==> config.mk <==
export PLATFORM = ihp-sg13g2
export DESIGN_NAME = keypad_entry_ctrl
export DESIGN_NICKNAME = d
export VERILOG_FILES = /design/src/rtl/keypad_pkg.sv /design/src/rtl/key_event_sync.sv /design/src/rtl/keypad_entry_ctrl.sv
export SDC_FILE = /design/constraint.sdc
export NUM_CORES = 1
export LEC_CHECK = 0
export BUFFER_PORTS_ARGS = -buffer_cell sg13g2_buf_2
export CORE_MARGIN = 20
export CORE_UTILIZATION = 35
export DETAILED_ROUTE_END_ITERATION = 10
export SLEW_MARGIN = 30
export SYNTH_ARGS = -nofsm -noshare
export SYNTH_HDL_FRONTEND = slang
export SYNTH_SLANG_ARGS = --single-unit
==> constraint.sdc <==
create_clock -name clk -period 1.45 [get_ports clk]
set_clock_uncertainty 0.1 [all_clocks]
set_input_delay 0.2175 -clock clk [delete_from_list [all_inputs] [get_ports clk]]
set_output_delay 0.2175 -clock clk [all_outputs]
set_load 0.02 [all_outputs]
==> src/rtl/keypad_pkg.sv <==
// Shared definitions for the keypad entry path: key code map, entry state
// encoding, pulse encoding and a key classifier used by the control FSM.
package keypad_pkg;

    // Key codes produced by the matrix-keypad decoder.
    localparam logic [3:0] KEY_NONE      = 4'hF;
    localparam logic [3:0] KEY_START     = 4'hA;
    localparam logic [3:0] KEY_CLEAR     = 4'hB;
    localparam logic [3:0] KEY_CONFIRM   = 4'hC;
    localparam logic [3:0] KEY_DIGIT_MAX = 4'd9;

    // Entry state, one-hot so each state test is a single bit.
    typedef enum logic [3:0] {
        ST_IDLE   = 4'b0001,
        ST_ENTRY  = 4'b0010,
        ST_LOCKED = 4'b0100,
        ST_RUN    = 4'b1000
    } entry_state_e;

    // Key classes seen by the FSM after decoding a press event.
    typedef enum logic [2:0] {
        KC_DIGIT,
        KC_START,
        KC_CLEAR,
        KC_CONFIRM,
        KC_BAD
    } key_class_e;

    // The pulse outputs are carried as one encoded register, so two of them
    // can never be high in the same cycle.
    typedef enum logic [2:0] {
        PL_NONE,
        PL_VALID,
        PL_START,
        PL_STOP,
        PL_ERR
    } pulse_e;

    // Map a raw key code onto its class; 0xD and 0xE are undefined keys.
    function automatic key_class_e classify_key(input logic [3:0] code);
        key_class_e cls;
        if (code <= KEY_DIGIT_MAX) begin
            cls = KC_DIGIT;
        end else if (code == KEY_START) begin
            cls = KC_START;
        end else if (code == KEY_CLEAR) begin
            cls = KC_CLEAR;
        end else if (code == KEY_CONFIRM) begin
            cls = KC_CONFIRM;
        end else begin
            cls = KC_BAD;
        end
        return cls;
    endfunction

endpackage

==> src/rtl/key_event_sync.sv <==
// Brings the asynchronous keypad code into the clk domain and turns a held or
// idle code into a single-cycle press event carrying the pressed code.
module key_event_sync (
    input  logic       clk,
    input  logic       reset,
    input  logic [3:0] key_code,
    output logic       press_evt,
    output logic [3:0] press_code
);
    import keypad_pkg::*;

    logic [3:0] s1_q, s1_d;
    logic [3:0] s2_q, s2_d;
    logic [3:0] prev_q, prev_d;
    logic       evt_q, evt_d;
    logic [3:0] code_q, code_d;
    logic       stable;

    // Next-state for the synchronizer, the last stable code and the event flop.
    always_comb begin
        // NOTE: each _d is given its default before any condition, so no branch leaves it unassigned and no latch is inferred.
        s1_d   = key_code;
        s2_d   = s1_q;
        prev_d = prev_q;
        evt_d  = 1'b0;
        code_d = code_q;
        // A code only counts once both synchronizer stages agree on it.
        stable = (s1_q == s2_q);
        if (stable) begin
            prev_d = s2_q;
            // Event on a change to a real key; a held key or a release never fires.
            if ((s2_q != prev_q) && (s2_q != KEY_NONE)) begin
                evt_d  = 1'b1;
                code_d = s2_q;
            end
        end
    end

    // State registers; reset parks everything at "no key".
    always_ff @(posedge clk or posedge reset) begin
        if (reset) begin
            s1_q   <= KEY_NONE;
            s2_q   <= KEY_NONE;
            prev_q <= KEY_NONE;
            evt_q  <= 1'b0;
            code_q <= KEY_NONE;
        end else begin
            // NOTE: non-blocking assignments so every flop samples the pre-edge value of its neighbours.
            s1_q   <= s1_d;
            s2_q   <= s2_d;
            prev_q <= prev_d;
            evt_q  <= evt_d;
            code_q <= code_d;
        end
    end

    assign press_evt  = evt_q;
    assign press_code = code_q;

endmodule

==> src/rtl/keypad_entry_ctrl.sv <==
// Keypad entry controller: accumulates typed digits as BCD for the display
// and as binary for the car controller, latches the value on Confirm and
// issues run/stop commands on Start/Clear.
module keypad_entry_ctrl #(
    parameter int MAX_DIGITS = 3,
    parameter int BIN_W      = 10
) (
    input  logic                    clk,
    input  logic                    reset,
    input  logic [3:0]              key_code,
    output logic [4*MAX_DIGITS-1:0] entry_bcd,
    output logic [2:0]              entry_cnt,
    output logic [BIN_W-1:0]        value_bin,
    output logic                    value_valid,
    output logic                    start_pulse,
    output logic                    stop_pulse,
    output logic                    running,
    output logic                    err_pulse
);
    import keypad_pkg::*;

    localparam int         BCD_W   = 4 * MAX_DIGITS;
    localparam logic [2:0] MAX_CNT = 3'(MAX_DIGITS);

    logic             press_evt;
    logic [3:0]       press_code;

    entry_state_e     state_q, state_d;
    logic [BCD_W-1:0] entry_bcd_q, entry_bcd_d;
    logic [2:0]       entry_cnt_q, entry_cnt_d;
    logic [BIN_W-1:0] acc_q, acc_d;
    logic [BIN_W-1:0] value_q, value_d;
    pulse_e           pulse_q, pulse_d;

    // Synchronizer and press-event detector for the raw keypad code.
    key_event_sync u_key_event_sync (
        .clk        (clk),
        .reset      (reset),
        .key_code   (key_code),
        .press_evt  (press_evt),
        .press_code (press_code)
    );

    // FSM next-state, BCD shifter, binary accumulator and pulse selection.
    always_comb begin
        state_d     = state_q;
        entry_bcd_d = entry_bcd_q;
        entry_cnt_d = entry_cnt_q;
        acc_d       = acc_q;
        value_d     = value_q;
        pulse_d     = PL_NONE;

        if (press_evt) begin
            case (classify_key(press_code))
                KC_DIGIT: begin
                    if (state_q == ST_RUN) begin
                        pulse_d = PL_ERR;
                    end else if (state_q == ST_LOCKED) begin
                        // A digit after Confirm starts a fresh entry; the
                        // confirmed value stays on value_bin.
                        entry_bcd_d = BCD_W'(press_code);
                        entry_cnt_d = 3'd1;
                        acc_d       = BIN_W'(press_code);
                        state_d     = ST_ENTRY;
                    end else if (entry_cnt_q < MAX_CNT) begin
                        entry_bcd_d = (entry_bcd_q << 4) | BCD_W'(press_code);
                        entry_cnt_d = entry_cnt_q + 3'd1;
                        // acc*10 + d as two shifts and adds.
                        acc_d       = (acc_q << 3) + (acc_q << 1) + BIN_W'(press_code);
                        state_d     = ST_ENTRY;
                    end else begin
                        pulse_d = PL_ERR;
                    end
                end

                KC_CONFIRM: begin
                    if (state_q == ST_ENTRY) begin
                        // Buffer is kept so the display still shows the value.
                        value_d = acc_q;
                        pulse_d = PL_VALID;
                        state_d = ST_LOCKED;
                    end else begin
                        pulse_d = PL_ERR;
                    end
                end

                KC_START: begin
                    if (state_q == ST_LOCKED) begin
                        pulse_d = PL_START;
                        state_d = ST_RUN;
                    end else begin
                        pulse_d = PL_ERR;
                    end
                end

                KC_CLEAR: begin
                    entry_bcd_d = '0;
                    entry_cnt_d = 3'd0;
                    acc_d       = '0;
                    state_d     = ST_IDLE;
                    if (state_q == ST_RUN) begin
                        pulse_d = PL_STOP;
                    end
                end

                default: begin
                    pulse_d = PL_ERR;
                end
            endcase
        end
    end

    // State and datapath registers; reset drops straight to IDLE with no stop command.
    always_ff @(posedge clk or posedge reset) begin
        if (reset) begin
            state_q     <= ST_IDLE;
            entry_bcd_q <= '0;
            entry_cnt_q <= 3'd0;
            acc_q       <= '0;
            value_q     <= '0;
            pulse_q     <= PL_NONE;
        end else begin
            state_q     <= state_d;
            entry_bcd_q <= entry_bcd_d;
            entry_cnt_q <= entry_cnt_d;
            acc_q       <= acc_d;
            value_q     <= value_d;
            pulse_q     <= pulse_d;
        end
    end

    assign entry_bcd   = entry_bcd_q;
    assign entry_cnt   = entry_cnt_q;
    assign value_bin   = value_q;
    assign running     = (state_q == ST_RUN);
    assign value_valid = (pulse_q == PL_VALID);
    assign start_pulse = (pulse_q == PL_START);
    assign stop_pulse  = (pulse_q == PL_STOP);
    assign err_pulse   = (pulse_q == PL_ERR);

endmodule

==> results.md, run 1 <==
* Critical path class: flip-flop to flip-flop
* DR WL Metal4 at around 320 um
* Die W at 169 um
* Fin. max-slew vios at 0
* Post-DR vias/cell at between 5 and 6
* Largest family of logic cells by synthesized area: simple AND/OR/NAND/NOR gates
* Mapped cell area at 0.00586 mm2
* Most frequently used flop master after synthesis: dfrbpq_1
* Cell accounting for the most synthesized area: dfrbpq_1
* Post-route clock period utilization at between 90% and 100%
* Crit start category: flip-flop
* CTS tree: built
* CP max FO at 3
* Max-Cap Viols at 0
* Largest net degree at the start of global routing at 17
* Setup violations, final at 0
* Worst-path clk slew at ~0.030 ns
* Metal2 wire length at 6200 um
* Number of H-tree levels at 4
* Max incr delay on CP at between 0.15 and 0.2 ns
* Top Layer Used: Metal5
* Mapped Cells at between 300 and 400
* Fin Setup TNS at 0 ns
* Syn_nets at 366
* Clock sink count at 58
* Rel. slew slack at between 90% and 100%
* Pins over their fanout limit at 1
* IO Pins at 36
* First-pass GRT wire length at roughly 18,000 um
* Core area at 0.0161 mm2
* Failing checks: fanout limit
* Initial antenna violation count at 0
* Min cycle time layout at between 1 and 1.5 ns
* Critical path arrival at about 1.6 ns
* Total routed wirelength at approximately 12,000 um
* Inserted tap cell count at 0
* Area growth syn-to-layout at 24.6%
* Die H at between 150 and 200 um
* Maximum clock insertion buffer count at 2
* Diodes inserted at 0
* Outcome: finished, violations left
* Synth top area share at around 48%
* Final nets at 490
* Worst skew pair latency at roughly 0.33 ns
* Simple-Gate Fraction of Synth Area at 18.2%
* Post-route cell area at 0.00730 mm2
* Total gr overflow at 0
* Synthesized flop and latch total at a little under 60
* Compound-cell area share of the yosys netlist at between 10% and 20%
* Worst path slowest cell: dfrbpq_2
* Detailed Place HPWL at a little under 9000 um
* Global placer's final weighted congestion at between 0.4 and 0.5
* Leak at roughly 590 nW
* Final ANT Viol Nets at 0
* Vias in the first global route at slightly below 3,000
* Worst-margin pin slew at about 0.21 ns
* Worst hold path type: primary input to async pin
* Power Dens Cells at about 900 mW/mm2
* Avg Cell Area, Syn at roughly 16 um2
* Worst path cell trace: nor2b_2, o21ai_1, nand3_1, a21o_1, a21o_1, a221oi_1, xnor2_1, o21ai_1
* Post-synthesis mux area share at under 10%
* CP required at 1.56 ns
* Sequential element share of the synthesized area at 48.5%
* Drt drc at 0
* Root Driver: buf_4
* Routed WL per cell at about 24 um
* Worst setup EP type: flip-flop
* DR WL Metal3 at approximately 5000 um
* Initial core utilization at a little over a third
* Post-DP Area at 0.00663 mm2
* Clock buffer count from CTS at 17
* XOR/XNOR share of the synthesized area at ~6.4%
* Total GRT Usage at ~5.7%
* Top cells by area, synth: dfrbpq_1 (48%), o21ai_1 (5.4%), mux2_1 (5.3%), xnor2_1 (4.5%), nor3_1 (3.6%)
* I/O Buffers at 35
* VDD IR max at between 15 and 20 mV
* Synth cell types at 35
* Final count of hold timing violations at 0
* Unrepaired setup endpoints after global routing: yes
* Post-layout power at between 6 and 7 mW
* Max Freq at 690 MHz
* Via count at slightly below 3,000
* Die ar. at between 0.02 and 0.03 mm2
* Rows at 33
* First-pass DRT Iterations at 4
* Synth warn at 1
* Layout cell share with drive strength beyond 1 at a little over a fifth
* Starting DRT DRC Count at around 190
[critical path, delay by kind of cell, from the launching register on]
| kind | cells | cell delay [ns] |
|---|---|---|
| compound gates | 5 | 0.67 |
| simple gates | 2 | 0.24 |
| flops | 1 | 0.19 |
| xor+xnor | 1 | 0.13 |
[stage by stage]
| stage | util (%) | setup slack (ns) | hold slack (ns) | std cells |
|---|---|---|---|---|
| after floorplan | - | 0.0334 | 0.101 | 360 |
| after global placement | 41.1 | 0.00308 | 0.105 | 450 |
| after detailed placement | 41.2 | -0.108 | 0.107 | 451 |
| after CTS | 44.3 | -0.0201 | 0.0629 | 478 |
| after global routing | 45.3 | -0.0784 | 0.0642 | 488 |
| final | 45.3 | 0.00116 | 0.0750 | 488 |
[cell usage after synthesis (2+ instances only)]
library cell,count
nor4_1,4
or2_1,4
xor2_1,8
inv_1,32
dfrbpq_1,58
buf_1,22
xnor2_1,18
nor3_1,23
mux2_1,17
nand2_1,23
a221oi_1,4
and4_1,3
a21o_1,11
and2_1,2
buf_4,2
o21ai_1,35
nor2_1,24
nand3b_1,2
a22oi_1,15
and3_1,3
nand3_1,9
a21oi_1,16
nand2b_1,7
nand4_1,6
buf_8,2
[cell type report]
cell class / count / area (um2)
fill: 982 / 8800
sequential: 58 / 2850
multi-input combinational: 242 / 2630
timing repair buffer: 132 / 1210
clock buffer: 17 / 392
inverter: 33 / 192
clock inverter: 6 / 32.7
[state kept, by name (all words and copies together), names as in the netlist]
signal and flops:
value_bin 10, state_q 4, acc_q 9, u_key_event_sync.press_code 4, entry_bcd 12, pulse_q 3, u_key_event_sync.s1_q 4, u_key_event_sync.s2_q 4
u_key_event_sync.prev_q 4, entry_cnt 3, u_key_event_sync.press_evt 1
[path summary, 6_finish.rpt]
path / slack, ns / depth (start not counted) / endpoint / startpoint
setup reg to reg: 0.001 / 8 / acc_q[9]$_DFFE_PP0P_ / acc_q[1]$_DFFE_PP0P_
hold reg to reg: 0.12 / 0 / u_key_event_sync.s2_q[1]$_DFF_PP1_ / u_key_event_sync.s1_q[1]$_DFF_PP1_
hold / removal: 0.07 / 2 / u_key_event_sync.press_code[3]$_DFFE_PP1P_ / reset
max in group asynchronous: 0.81 / 4 / value_bin[3]$_DFFE_PP0P_ / reset
min in group clk: 0.12 / 0 / u_key_event_sync.s2_q[1]$_DFF_PP1_ / u_key_event_sync.s1_q[1]$_DFF_PP1_
setup / recovery: 0.001 / 8 / acc_q[9]$_DFFE_PP0P_ / acc_q[1]$_DFFE_PP0P_
[cell families after synthesis]
family | count (synthesis)
flops | 58
buf+inv | 60
xor+xnor | 26
simple gates | 117
mux | 17
compound gates | 82
[layer usage]
layer	up-vias	track usage [%]
Metal4	2	0.0642
Metal3	67	8.82
Metal1	1541	-
Metal2	1315	14.4
Metal5	-	0
[repair_timing]
| action | CTS | global route |
|---|---|---|
| hold buffers | 4 | 0 |
| resized for setup | 4 | 24 |
| setup buffers | 0 | 10 |
| hold endpoints to repair | 4 | 0 |
| pin swaps | 1 | 12 |
| setup endpoints to repair | 13 | 25 |
[placed cells by master (no fill, tap or decap), types with 2 or more instances in the layout]
cell type | Yosys | final
nor2_1 | 24 | 24
nand4_1 | 6 | 6
inv_1 | 32 | 34
nor4_2 | 1 | 2
dfrbpq_2 | 0 | 5
o21ai_1 | 35 | 35
nand3b_1 | 2 | 2
nand2b_1 | 7 | 7
dfrbpq_1 | 58 | 53
buf_4 | 2 | 9
xor2_1 | 8 | 8
and4_2 | 0 | 2
nor4_1 | 4 | 3
and2_1 | 2 | 2
a22oi_1 | 15 | 15
a21o_1 | 11 | 11
and3_1 | 3 | 3
nor2b_2 | 1 | 2
a21oi_2 | 1 | 4
a21oi_1 | 16 | 13
mux2_1 | 17 | 17
nand2_1 | 23 | 22
or2_1 | 4 | 4
nor3_1 | 23 | 23
buf_8 | 2 | 20
a221oi_1 | 4 | 4
dlygate4sd3_1 | 0 | 4
buf_1 | 22 | 66
nand3_1 | 9 | 9
xnor2_1 | 18 | 18
inv_2 | 0 | 4
buf_2 | 1 | 50
[report_power, final]
| group | switching (mW) | internal, mW |
|---|---|---|
| Clock | 0.473 | 0.842 |
| Sequential | 0.241 | 2.66 |
| Combinational | 1.28 | 1.05 |
(Power assumes the default switching activity.)
==> inputs of run 2 (changes only) <==
--- a/constraint.sdc
+++ b/constraint.sdc
@@ -4,2 +4,2 @@
 set_output_delay 0.2175 -clock clk [all_outputs]
-set_load 0.02 [all_outputs]
+set_load 0.05 [all_outputs]
==> results.md, run 2 (synthesis results as in run 1) <==
* Outcome: finished, violations left
* Failing checks: fanout limit, setup timing
* CP required at 1.56 ns (about the same)
* Final nets at 481 (-1.8%)
* Critical path class: flip-flop to flip-flop
* Die ar. at 0.0287 mm2 (unchanged)
* Max Freq at 659 MHz (-4.6%)
* Worst-margin pin slew at 0.235 ns (+0.0298 ns)
* Stages on the worst setup path at 9 (+1)
* Detailed Place HPWL at 8480 um (-3.2%)
* Via count at 2,950 (+0.85%)
* Global placer's final weighted congestion at 0.501 (+0.83%)
* Inserted tap cell count at 0 (unchanged)
* Rel. slew slack at 90.6% (-1.2 points)
* Fin. max-slew vios at 0 (unchanged)
* Final hold slack at 0.0482 ns (-0.0268 ns)
* Critical path arrival at 1.63 ns (+0.07 ns)
* CTS tree: built
* VDD IR max at 9.26 mV (-43%)
* Total GRT Usage at 5.52% (-0.14 points)
* Die H at 169 um (unchanged)
* Vias in the first global route at 2,902 (-2.1%)
* Pins over their fanout limit at 1 (unchanged)
* Post-route cell area at 0.00721 mm2 (-1.2%)
* Crit start category: flip-flop
* Largest net degree at the start of global routing at 17 (unchanged)
* Fin Setup TNS at -0.110 ns (-0.110 ns)
* Initial antenna violation count at 0 (unchanged)
* Worst setup slack after layout at -0.0685 ns (-0.0696 ns)
* Initial core utilization at 36.4% (unchanged)
* Setup violations, final at 3 (+3)
* Total gr overflow at 0 (unchanged)
* Clock buffer count from CTS at 17 (unchanged)
* Starting DRT DRC Count at 196 (+5.9%)
* CP top delay family: simple AND/OR/NAND/NOR gates
* Power Dens Cells at 909 mW/mm2 (+1.5%)
* Worst-path clk slew at 0.03 ns (about the same)
* Worst path cell trace: nor2b_2, o21ai_1, nand3_1, a21o_1, buf_2, nand3_1, nand4_1, or4_1, nand3_1
* Layout cell share with drive strength beyond 1 at 20.0% (-0.86 points)
* Post-layout power at 6.56 mW (+0.26%)
* CP most frequent cell: nand3_1
* Worst setup EP type: flip-flop
* IO Pins at 36 (unchanged)
* Post-DR vias/cell at 6.16 (+2.7%)
* Routed WL per cell at 24.0 um (+1.6%)
* Min cycle time layout at 1.52 ns (+0.0696 ns)
* First-pass GRT wire length at 18,100 um (-0.99%)
* Core area at 0.0161 mm2 (unchanged)
* Max-Cap Viols at 0 (unchanged)
* Rows at 33 (unchanged)
* Unrepaired setup endpoints after global routing: yes
* Most frequent cells in the layout: buf_1 (61), dfrbpq_1 (53), buf_2 (49)
* Diodes inserted at 0 (unchanged)
* First-pass DRT Iterations at 5 (+1)
* Number of H-tree levels at 4 (unchanged)
* Maximum clock insertion buffer count at 2 (unchanged)
* Post-DP Area at 0.00653 mm2 (-1.5%)
* Final ANT Viol Nets at 0 (unchanged)
* Max reg flops at 12 (unchanged)
* Worst hold path type: primary input to async pin
* Worst path slowest cell: or4_1
* Final count of hold timing violations at 0 (unchanged)
* Clock sink count at 58 (unchanged)
* Post-route clock period utilization at 105% (+4.8 points)
* FF-to-FF path depth at 9 (+1)
* Area growth syn-to-layout at 23.1%
* Leak at 601 nW (+1.8%)
* CP max FO at 4 (+1)
* Commonest non-fill, non-tap cell in the layout: buf_1
* Total routed wirelength at 11,500 um (-0.26%)
* Worst skew pair latency at 0.33 ns (about the same)
* WP buf/inv at 1 (+1)
* Number of fill cells in the layout at 958 (-2.4%)
* Max incr delay on CP at 0.20 ns (about the same)
* Drt drc at 0 (unchanged)
* I/O Buffers at 35 (unchanged)
* Post-Place Worst Slack at -0.0201 ns (+0.0879 ns)
* Die W at 169 um (unchanged)
* Root Driver: buf_4
## run 2: changes by cell type in the layout (fill, tap and decap cells not counted), moves of 2 or more
| cell | before | now |
|---|---|---|
| inv_2 | 4 | 2 |
| inv_1 | 34 | 36 |
| buf_1 | 66 | 61 |
| buf_4 | 9 | 6 |
## run 2: power breakdown
group / switching, mW / internal, mW / total, mW
logic: 1.36 / 0.968 / 2.33
clock network: 0.483 / 0.842 / 1.33
registers: 0.250 / 2.66 / 2.91
total: 2.09 / 4.47 / 6.56
## run 2: through the flow
stage / instances / utilization, %
after global placement: 437 / 40.5
after global routing: 479 / 44.8
final: 479 / 44.8
after floorplan: 360 / -
after detailed placement: 437 / 40.5
after CTS: 465 / 43.7
## run 2: final timing paths
kind / start / endpoint / slack (ns)
min in group clk: u_key_event_sync.s1_q[3]$_DFF_PP1_ / u_key_event_sync.s2_q[3]$_DFF_PP1_ / 0.11
max in group asynchronous: reset / value_bin[7]$_DFFE_PP0P_ / 0.83
setup / recovery: acc_q[1]$_DFFE_PP0P_ / acc_q[7]$_DFFE_PP0P_ / -0.07
setup reg to reg: acc_q[1]$_DFFE_PP0P_ / acc_q[7]$_DFFE_PP0P_ / -0.07
hold / removal: reset / u_key_event_sync.press_code[3]$_DFFE_PP1P_ / 0.05
hold reg to reg: u_key_event_sync.s1_q[3]$_DFF_PP1_ / u_key_event_sync.s2_q[3]$_DFF_PP1_ / 0.11
## run 2: area by class of cell
class / count / area (um2) / share of cell area [%]
Timing Repair Buffer: 123 / 1120 / 15.5
Multi-Input combinational cell: 242 / 2630 / 36.5
Sequential cell: 58 / 2850 / 39.5
Clock inverter: 6 / 32.7 / 0.453
Clock buffer: 17 / 392 / 5.43
Inverter: 33 / 189 / 2.62
## run 2: what timing repair did
action | 4_1_cts | 5_1_grt
endpoints found under the setup margin | 20 | 20
hold endpoints to repair | 4 | 0
pin swaps | 1 | 12
hold buffers | 4 | 0
resized for setup | 5 | 17
setup buffers | 1 | 15
## run 2: metal layers
| layer | up-vias | track usage, % | wire length [um] |
|---|---|---|---|
| Metal4 | 2 | 0.385 | 481 |
| Metal5 | - | 0 | 20 |
| Metal2 | 1332 | 14.3 | 6110 |
| Metal1 | 1516 | - | - |
| Metal3 | 100 | 8.21 | 4890 |
